## config.mk

```make
export PLATFORM = ihp-sg13g2
export DESIGN_NAME = mem_port_arbiter
export DESIGN_NICKNAME = d
export VERILOG_FILES = /design/src/rtl/mem_arb_pkg.sv /design/src/rtl/sat_counter.sv /design/src/rtl/mem_port_arbiter.sv
export SDC_FILE = /design/constraint.sdc
export NUM_CORES = 1
export LEC_CHECK = 0
export BUFFER_PORTS_ARGS = -buffer_cell sg13g2_buf_4
export CELL_PAD_IN_SITES_DETAIL_PLACEMENT = 0
export CELL_PAD_IN_SITES_GLOBAL_PLACEMENT = 1
export CORE_ASPECT_RATIO = 0.8
export CORE_MARGIN = 22
export CORE_UTILIZATION = 40
export DETAILED_ROUTE_END_ITERATION = 6
export PLACE_DENSITY_LB_ADDON = 0.15
export RECOVER_POWER = 50
export SYNTH_ARGS = -nofsm -noshare
export SYNTH_HDL_FRONTEND = slang
export SYNTH_HIERARCHICAL = 1
export SYNTH_SLANG_ARGS = --single-unit
export TNS_END_PERCENT = 30
```

## constraint.sdc

```tcl
create_clock -name clk -period 9 [get_ports clk]
set_input_delay 1.35 -clock clk [delete_from_list [all_inputs] [get_ports clk]]
set_output_delay 1.35 -clock clk [all_outputs]
set_load 0.005 [all_outputs]
```

## src/rtl/mem_arb_pkg.sv

```systemverilog
// Shared encodings for the single-port memory arbiter.
//   arb_state_e : arbiter FSM states
//   owner_e     : which requester a grant decision selects this cycle
package mem_arb_pkg;

  typedef enum logic [2:0] {
    IDLE     = 3'd0,
    BUSY_IF  = 3'd1,
    BUSY_MEM = 3'd2,
    IF_DONE  = 3'd3,
    MEM_DONE = 3'd4
  } arb_state_e;

  typedef enum logic [1:0] {
    OWN_NONE = 2'd0,
    OWN_IF   = 2'd1,
    OWN_MEM  = 2'd2
  } owner_e;

endpackage

```

## src/rtl/sat_counter.sv

```systemverilog
// Saturating up-counter used for the arbiter performance counters.
//   clk    in  clock, rising edge
//   reset  in  asynchronous, active-high; clears the count
//   inc    in  add one this cycle (ignored once the count is all-ones)
//   clear  in  synchronous clear, wins over inc
//   count  out current count
module sat_counter #(
  parameter int unsigned CNT_W = 16
) (
  input  logic             clk,
  input  logic             reset,
  input  logic             inc,
  input  logic             clear,
  output logic [CNT_W-1:0] count
);

  localparam logic [CNT_W-1:0] CntMax = '1;
  localparam logic [CNT_W-1:0] CntOne = CNT_W'(1);

  always_ff @(posedge clk or posedge reset) begin
    if (reset) begin
      count <= '0;
    end else if (clear) begin
      count <= '0;
    end else if (inc && (count != CntMax)) begin
      count <= count + CntOne;
    end
  end

endmodule

```

## src/rtl/mem_port_arbiter.sv

```systemverilog
// Shares one single-port memory between instruction fetch (IF) and the MEM stage.
// MEM has fixed priority. The memory side is a registered request/ack handshake; the
// pipeline side gets one-cycle done pulses plus stall_if/stall_mem.
//
// Optional build macro: ARB_PERF_CNT_EN enables the saturating perf counters
// conflict_cnt and mem_wait_cnt; without it both ports read 0.
//
// Ports:
//   clk, reset                  clock (rising edge), asynchronous active-high reset
//   if_req, if_addr             fetch request (held until if_ready) and address
//   if_ready, if_rdata          fetch-complete pulse and registered instruction
//   mem_read, mem_write         EX_MEM load/store strobes (both set = store)
//   mem_addr, mem_wdata         EX_MEM address and store data
//   mem_done, mem_rdata         MEM-complete pulse and registered load data
//   stall_if, stall_mem         hold PC/IF_ID, hold whole pipeline
//   m_req, m_we, m_addr,        registered memory request, stable while m_req is high
//   m_wdata
//   m_ack, m_rdata              memory completion and read data (valid with m_ack)
//   conflict_cnt                IF requests deferred because MEM won arbitration
//   mem_wait_cnt                cycles with stall_mem high
module mem_port_arbiter
  import mem_arb_pkg::*;
#(
  parameter int unsigned ADDR_W = 32,
  parameter int unsigned DATA_W = 32,
  parameter int unsigned CNT_W  = 16
) (
  input  logic              clk,
  input  logic              reset,
  input  logic              if_req,
  input  logic [ADDR_W-1:0] if_addr,
  output logic              if_ready,
  output logic [DATA_W-1:0] if_rdata,
  input  logic              mem_read,
  input  logic              mem_write,
  input  logic [ADDR_W-1:0] mem_addr,
  input  logic [DATA_W-1:0] mem_wdata,
  output logic              mem_done,
  output logic [DATA_W-1:0] mem_rdata,
  output logic              stall_if,
  output logic              stall_mem,
  output logic              m_req,
  output logic              m_we,
  output logic [ADDR_W-1:0] m_addr,
  output logic [DATA_W-1:0] m_wdata,
  input  logic              m_ack,
  input  logic [DATA_W-1:0] m_rdata,
  output logic [CNT_W-1:0]  conflict_cnt,
  output logic [CNT_W-1:0]  mem_wait_cnt
);

  arb_state_e state;
  owner_e     grant;
  logic       mem_op;

  assign mem_op = mem_read | mem_write;

  // In x_DONE the finishing requester still shows its old request for this cycle,
  // so it is excluded from the grant decision.
  always_comb begin
    grant = OWN_NONE;
    unique case (state)
      IDLE: begin
        if (mem_op) begin
          grant = OWN_MEM;
        end else if (if_req) begin
          grant = OWN_IF;
        end
      end
      MEM_DONE: if (if_req) grant = OWN_IF;
      IF_DONE:  if (mem_op) grant = OWN_MEM;
      default:  grant = OWN_NONE;
    endcase
  end

  always_ff @(posedge clk or posedge reset) begin
    if (reset) begin
      state     <= IDLE;
      m_req     <= 1'b0;
      m_we      <= 1'b0;
      m_addr    <= '0;
      m_wdata   <= '0;
      if_ready  <= 1'b0;
      if_rdata  <= '0;
      mem_done  <= 1'b0;
      mem_rdata <= '0;
    end else begin
      if_ready <= 1'b0;
      mem_done <= 1'b0;
      case (state)
        BUSY_IF: begin
          if (m_ack) begin
            state    <= IF_DONE;
            m_req    <= 1'b0;
            if_ready <= 1'b1;
            if_rdata <= m_rdata;
          end
        end
        BUSY_MEM: begin
          if (m_ack) begin
            state    <= MEM_DONE;
            m_req    <= 1'b0;
            mem_done <= 1'b1;
            if (!m_we) begin
              mem_rdata <= m_rdata;
            end
          end
        end
        default: begin
          // IDLE, IF_DONE, MEM_DONE: m_req is low here, so a stray m_ack has no effect.
          unique case (grant)
            OWN_MEM: begin
              state   <= BUSY_MEM;
              m_req   <= 1'b1;
              m_we    <= mem_write;
              m_addr  <= mem_addr;
              m_wdata <= mem_wdata;
            end
            OWN_IF: begin
              state  <= BUSY_IF;
              m_req  <= 1'b1;
              m_we   <= 1'b0;
              m_addr <= if_addr;
            end
            default: state <= IDLE;
          endcase
        end
      endcase
    end
  end

  // Stalls are forced low during reset so every output reads 0 while it is held.
  assign stall_mem = mem_op & ~mem_done & ~reset;
  assign stall_if  = (if_req & ~if_ready & ~reset) | stall_mem;

`ifdef ARB_PERF_CNT_EN
  logic conflict_inc;

  // Only IDLE arbitrates between two fresh requests; x_DONE never defers a new one.
  assign conflict_inc = (state == IDLE) & mem_op & if_req;

  sat_counter #(
    .CNT_W(CNT_W)
  ) u_conflict_cnt (
    .clk  (clk),
    .reset(reset),
    .inc  (conflict_inc),
    .clear(1'b0),
    .count(conflict_cnt)
  );

  sat_counter #(
    .CNT_W(CNT_W)
  ) u_mem_wait_cnt (
    .clk  (clk),
    .reset(reset),
    .inc  (stall_mem),
    .clear(1'b0),
    .count(mem_wait_cnt)
  );
`else
  assign conflict_cnt = '0;
  assign mem_wait_cnt = '0;
`endif

endmodule

```

==> results.ini, run 1 <==
[outcome]
status=finished, violations left
violations=fanout limit

[route]
wire_per_inst_um=34.7
initialDrtViolationCount=99
route.metal3.wl_um=11800
wl_um=26500
wl_metal4_um=161
drt-vias-per-instance=5.50
first_pass_iters=6
drc=0
vias=4194
ant_nets=0
wirelength_metal2_um=14500

[synthesis]
yosys_warnings=3
synth_cell_types=22
synth-main-ff-cell=dfrbpq_1
ys_top_cells_by_count=dfrbpq_1, mux2_1, buf_1
synthTopCellsByArea=dfrbpq_1, mux2_1, a22oi_1, o21ai_1, buf_1
yosysSeqAreaShare_pct=66.9
yosysTopAreaCell=dfrbpq_1
syn-cell-area_um2=9890
synth_top_area_share_pct=66.9
netlist_instances=413
synth.avg_cell_area_um2=23.9
ys_ff_latch=135
yosysMostFrequentCell=dfrbpq_1

[power_and_ir_drop]
seq_power_share_pct=46.7
max-vdd-ir-drop_v=0.00198
p_int_mw=2.22
p_leak_nw=715
p_clk_share_pct=26.2
p_per_area_nw_per_um2=184
switching_share_pct=21.5
combinationalPowerShare_pct=27.1
net-switching-power_mw=0.607

[worst_hold_path]
hp-class=reg2reg

[sta]
hold_viol_final=0
setup_viol=0
layout_min_cycle_time_ns=3.45
slew_headroom_pct=84.7
worst_slew_pin_slew_ns=0.385
setup_tns_ns=0
grt_setup_unrepaired=no
fin_skew_ns=0.0151
finalMaxSlewViolations=0
fmax_ghz=0.290
drv_fanout=1
post-route-period-util_pct=38.3

[final_layout]
regArea_um2=6610
syn_to_final_growth_pct=55.1
final_area_um2=15300
fill_cells=1181
final_nets=891
multi_input_area_um2=2620
n_antenna_cell=0
fin_util_pct=62.4
final_layout_size_suffix_gt1_share_pct=25.9

[floorplanning]
start_util_pct=40.2
core_area_um2=24600
die-area_um2=40600
tap_cells=0
die_w_um=220
die_y_um=185
ios=300
rows=37

[global_route]
grt_remaining_overflow=0
grt.total_usage_pct=8.59
first_global_vias=4764
grt_max_degree=17
antenna_found_initial=0
grt_pass1_wl_um=38300

[clocking]
cts_buffers=49
cts_root_buffer=buf_8
cts_max_path_buffers=3
cts_tree=done
path_clk_slew_ns=0.02
post-cts-setup-buffers=0
cts_resized=0
cts_hold_buffers=0
cts_sinks=135
htree_levels=5
clk_latency_ns=0.37

[critical_path]
cpPeakStageDelay_ns=0.23
cp_data_required_time_ns=7.65
critPathLaunchType=input pin
cp_slowest_cell=nor2_1
worstPathArrival_ns=2.10
path_cells=dlygate4sd2_1, nor2_1, nor3_1, or2_1, buf_4
path_max_fanout=3
critPathKind=in2out
end_kind=primary output

[placement]
io_buffers=267
hpwl_um=21900
gp_congestion=0.596
placed_cell_area_um2=13900

[job]
cap_violations=0

[stage by stage]
stage / power (mW) / std cells / hold slack [ns] / setup WS, ns
floorplan: 1.68 / 444 / 0.284 / 5.14
global placement: 2.17 / 706 / 0.294 / 5.81
detailed placement: 2.18 / 706 / 0.294 / 5.81
CTS: 2.93 / 762 / 0.301 / 5.79
global route: 2.96 / 762 / 0.305 / 5.46
finish: 2.83 / 762 / 0.291 / 5.55
[kinds of logic (layout without fill, tap and decap cells)]
group / count (synthesis) / count (layout) / share of synthesized area (%)
xor+xnor: 1 / 1 / 0.147
compound gates: 69 / 69 / 6.94
simple gates: 19 / 19 / 1.91
mux: 96 / 96 / 17.6
other cells: 1 / 32 / 0.0734
buf+inv: 92 / 410 / 6.42
flops: 135 / 135 / 66.9
[power by group through the flow]
stage	Sequential, mW	Clock, mW	Combinational [mW]
finish	1.32	0.739	0.767
global route	1.35	0.776	0.840
CTS	1.35	0.747	0.839
detailed placement	1.35	0	0.835
global placement	1.34	0	0.827
floorplan	1.33	0	0.355
[flip-flops by register name (all words and copies together) (netlist names)]
| name | count |
|---|---|
| m_addr | 32 |
| mem_done | 1 |
| if_rdata | 32 |
| state | 3 |
| mem_rdata | 32 |
| m_we | 1 |
| m_req | 1 |
| if_ready | 1 |
| m_wdata | 32 |
[area by class of cell]
| class | count | share of cell area, % |
|---|---|---|
| Sequential cell | 135 | 43.1 |
| Multi-Input combinational cell | 185 | 17.1 |
| Clock inverter | 7 | 0.248 |
| Clock buffer | 49 | 9.81 |
| Timing Repair Buffer | 316 | 26.9 |
| Tie cell | 32 | 1.51 |
| Inverter | 38 | 1.35 |
[critical path: cells and delay by family]
kind / cells / cell delay, ns
buf+inv: 2 / 0.28
simple gates: 3 / 0.47
[layer usage]
metal   global-route usage [%]  part of all wire, %  up-vias
Metal1                       -                    -     2169
Metal3                    13.9                   45       24
Metal2                    21.3                   55     2001
Metal4                       0                 0.61        0
Metal5                       0                    0        -
[path summary, 6_finish.rpt]
check / slack (ns) / from / endpoint / depth (start not counted)
min in group asynchronous: 1.28 / reset / m_wdata[5] / 2
min reg2reg: 0.29 / m_addr[19] / m_addr[19] / 2
max: 5.55 / mem_write / stall_if / 5
max reg2reg: 7.04 / state[0] / m_wdata[14] / 8
min: 0.29 / m_addr[19] / m_addr[19] / 2
max in group asynchronous: 6.24 / reset / if_rdata[3] / 9
[placed cells by master, fill, tap and decap left out, drive strengths merged]
master / instances
nor2b: 1
nor4: 1
nor2: 2
inv: 45
nand2b: 3
nand2: 2
a22oi: 32
nor3: 6
or2: 3
dlygate4sd2: 105
dfrbpq: 135
xor2: 1
tielo: 32
a21o: 1
nand3: 1
o21ai: 35
mux2: 96
a21oi: 1
buf: 260
No activity file was read; power rests on OpenSTA's default activity.
==> run 2: changes to the inputs <==
CORE_UTILIZATION = 37   (was 40)
clock period = 3.6 ns   (was 9 ns; I/O delays follow)
==> run 2 against run 1 <==
  * The flow still finishes with violations (fanout limit)
  * Global-route usage decreased by 0.58 points
  * Worst hold slack improved by 0.0020 ns
  * Utilization decreased by 3.8 points
  * First-iteration DRC count increased by 16%
  * Combinational power increased to 2.5 times the previous value
  * Clock power increased to 2.5 times the previous value
  * Die area increased by 6.3%
  * Critical path depth increased by 4
==> results.ini, run 2 (same netlist as run 1, synthesis figures left out) <==
[floorplanning]
core_area_um2=26200  ; +6.6%
rows=38  ; +2.7%
die_w_um=227  ; +3.2%
tap_cells=0  ; unchanged
start_util_pct=37.7  ; -2.5 points
die_y_um=190  ; +3.0%
die-area_um2=43100  ; +6.3%
ios=300  ; unchanged

[sta]
slew_headroom_pct=73.9  ; -11 points
grt_setup_unrepaired=no
setup_tns_ns=0  ; unchanged
setup_viol=0  ; unchanged
fmax_ghz=0.530
layout_min_cycle_time_ns=1.89
post-route-period-util_pct=52.4
worst_slew_pin_slew_ns=0.655  ; +0.270 ns
fin_skew_ns=0.00690  ; -0.00817 ns
hold_viol_final=0  ; unchanged
drv_fanout=1  ; unchanged
finalMaxSlewViolations=0  ; unchanged

[power_and_ir_drop]
p_leak_nw=818  ; +14%
switching_share_pct=21.5  ; +0.063 points
p_int_mw=5.57  ; +150%
max-vdd-ir-drop_v=0.0118  ; +490%
p_clk_share_pct=26.2  ; about the same
seq_power_share_pct=46.5  ; -0.2 points
net-switching-power_mw=1.53  ; +150%
combinationalPowerShare_pct=27.3  ; +0.2 points
power_mw=7.10  ; +150%
p_per_area_nw_per_um2=463  ; +150%

[clocking]
path_clk_slew_ns=0.02  ; about the same
cts_sinks=135  ; unchanged
cts_tree=done
cts_root_buffer=buf_8
cts_max_path_buffers=3  ; unchanged
cts_buffers=49  ; unchanged
clk_latency_ns=0.36  ; about the same
cts_resized=0  ; unchanged
cts_hold_buffers=0  ; unchanged
post-cts-setup-buffers=0  ; unchanged
htree_levels=5  ; unchanged

[critical_path]
cp_data_required_time_ns=3.83  ; -3.82 ns
critPathLaunchType=input pin
end_kind=register
cp_slowest_cell=nor4_1
crit_top_cell=buf_1
critPathKind=in2reg
path_cells=buf_4, nor2_1, nor2_1, nor4_1, buf_1, buf_1, buf_1, a22oi_1, o21ai_1
cpPeakStageDelay_ns=0.51  ; +0.28 ns
worstPathArrival_ns=2.12  ; +0.02 ns
path_max_fanout=8  ; +5

[route]
initialDrtViolationCount=115  ; +16%
wl_um=26300  ; -0.76%
wire_per_inst_um=34.5  ; -0.76%
first_pass_iters=4  ; -2
drc=0  ; unchanged
drt-vias-per-instance=5.38  ; -2.2%
ant_nets=0  ; unchanged
vias=4103  ; -2.2%

[outcome]
violations=fanout limit
status=finished, violations left

[placement]
io_buffers=267  ; unchanged
gp_congestion=0.604  ; +1.3%
dp.cells=706  ; unchanged
hpwl_um=21800  ; -0.16%

[global_route]
first_global_vias=4742  ; -0.46%
grt.total_usage_pct=8.01  ; -0.58 points
antenna_found_initial=0  ; unchanged
grt_max_degree=17  ; unchanged
grt_remaining_overflow=0  ; unchanged
grt_pass1_wl_um=37800  ; -1.4%

[final_layout]
fill_cells=1307  ; +11%
syn_to_final_growth_pct=55.2  ; about the same
final_common_cell=buf_4
n_antenna_cell=0  ; unchanged
final_layout_size_suffix_gt1_share_pct=28.2  ; +2.4 points
layout_common_cells=buf_4, dfrbpq_1, mux2_1
instances_no_fill=762  ; unchanged
final_nets=891  ; unchanged

[worst_hold_path]
hp-class=reg2reg

[job]
cap_violations=0  ; unchanged

## run 2: final cells by class
type / instances / area [um^2] / area share [%]
Clock inverter: 7 / 38.1 / 0.248
Multi-Input combinational cell: 185 / 2610 / 17.0
Timing Repair Buffer: 316 / 4140 / 27.0
Inverter: 38 / 207 / 1.35
Sequential cell: 135 / 6610 / 43.1
Tie cell: 32 / 232 / 1.51
Clock buffer: 49 / 1500 / 9.80
## run 2: power groups by stage
stage / clock network, mW / registers (mW) / logic, mW
after detailed placement: 0 / 3.37 / 2.08
after global routing: 1.97 / 3.37 / 2.11
after floorplan: 0 / 3.32 / 0.888
after global placement: 0 / 3.36 / 2.06
final: 1.86 / 3.30 / 1.94
after CTS: 1.89 / 3.36 / 2.09
## run 2: worst paths after layout
kind / slack (ns) / cells past startpoint / start / to
max: 1.71 / 9 / mem_write / m_addr[24]
max reg2reg: 1.86 / 7 / state[2] / m_addr[24]
min reg2reg: 0.29 / 2 / m_addr[21] / m_addr[21]
min in group asynchronous: 0.70 / 3 / reset / m_wdata[26]
max in group asynchronous: 2.32 / 5 / reset / mem_rdata[19]
min: 0.29 / 2 / m_addr[21] / m_addr[21]
## run 2: worst max-delay path, delay by kind of cell
family	cells	cell delay [ns]
buf+inv	4	0.71
simple gates	3	0.71
compound gates	2	0.15
## run 2: stage by stage
step	utilization, %	instance area [um^2]	setup slack, ns	hold WS [ns]
after floorplan	-	10100	0.546	0.284
after global placement	53.1	13900	1.60	0.291
after detailed placement	53.1	13900	1.52	0.294
after CTS	59.0	15500	1.85	0.303
after global routing	58.6	15300	1.53	0.306
final	58.6	15300	1.71	0.293
## run 2: metal layers
layer   vias up  GRT usage, %  wire length, um  share of wire, %
Metal1     2167             -                -                 -
Metal2     1919          18.6            13800                52
Metal3       17          13.7            12300                47
Metal4        0         0.205              199              0.76
Metal5        -             0                0                 0
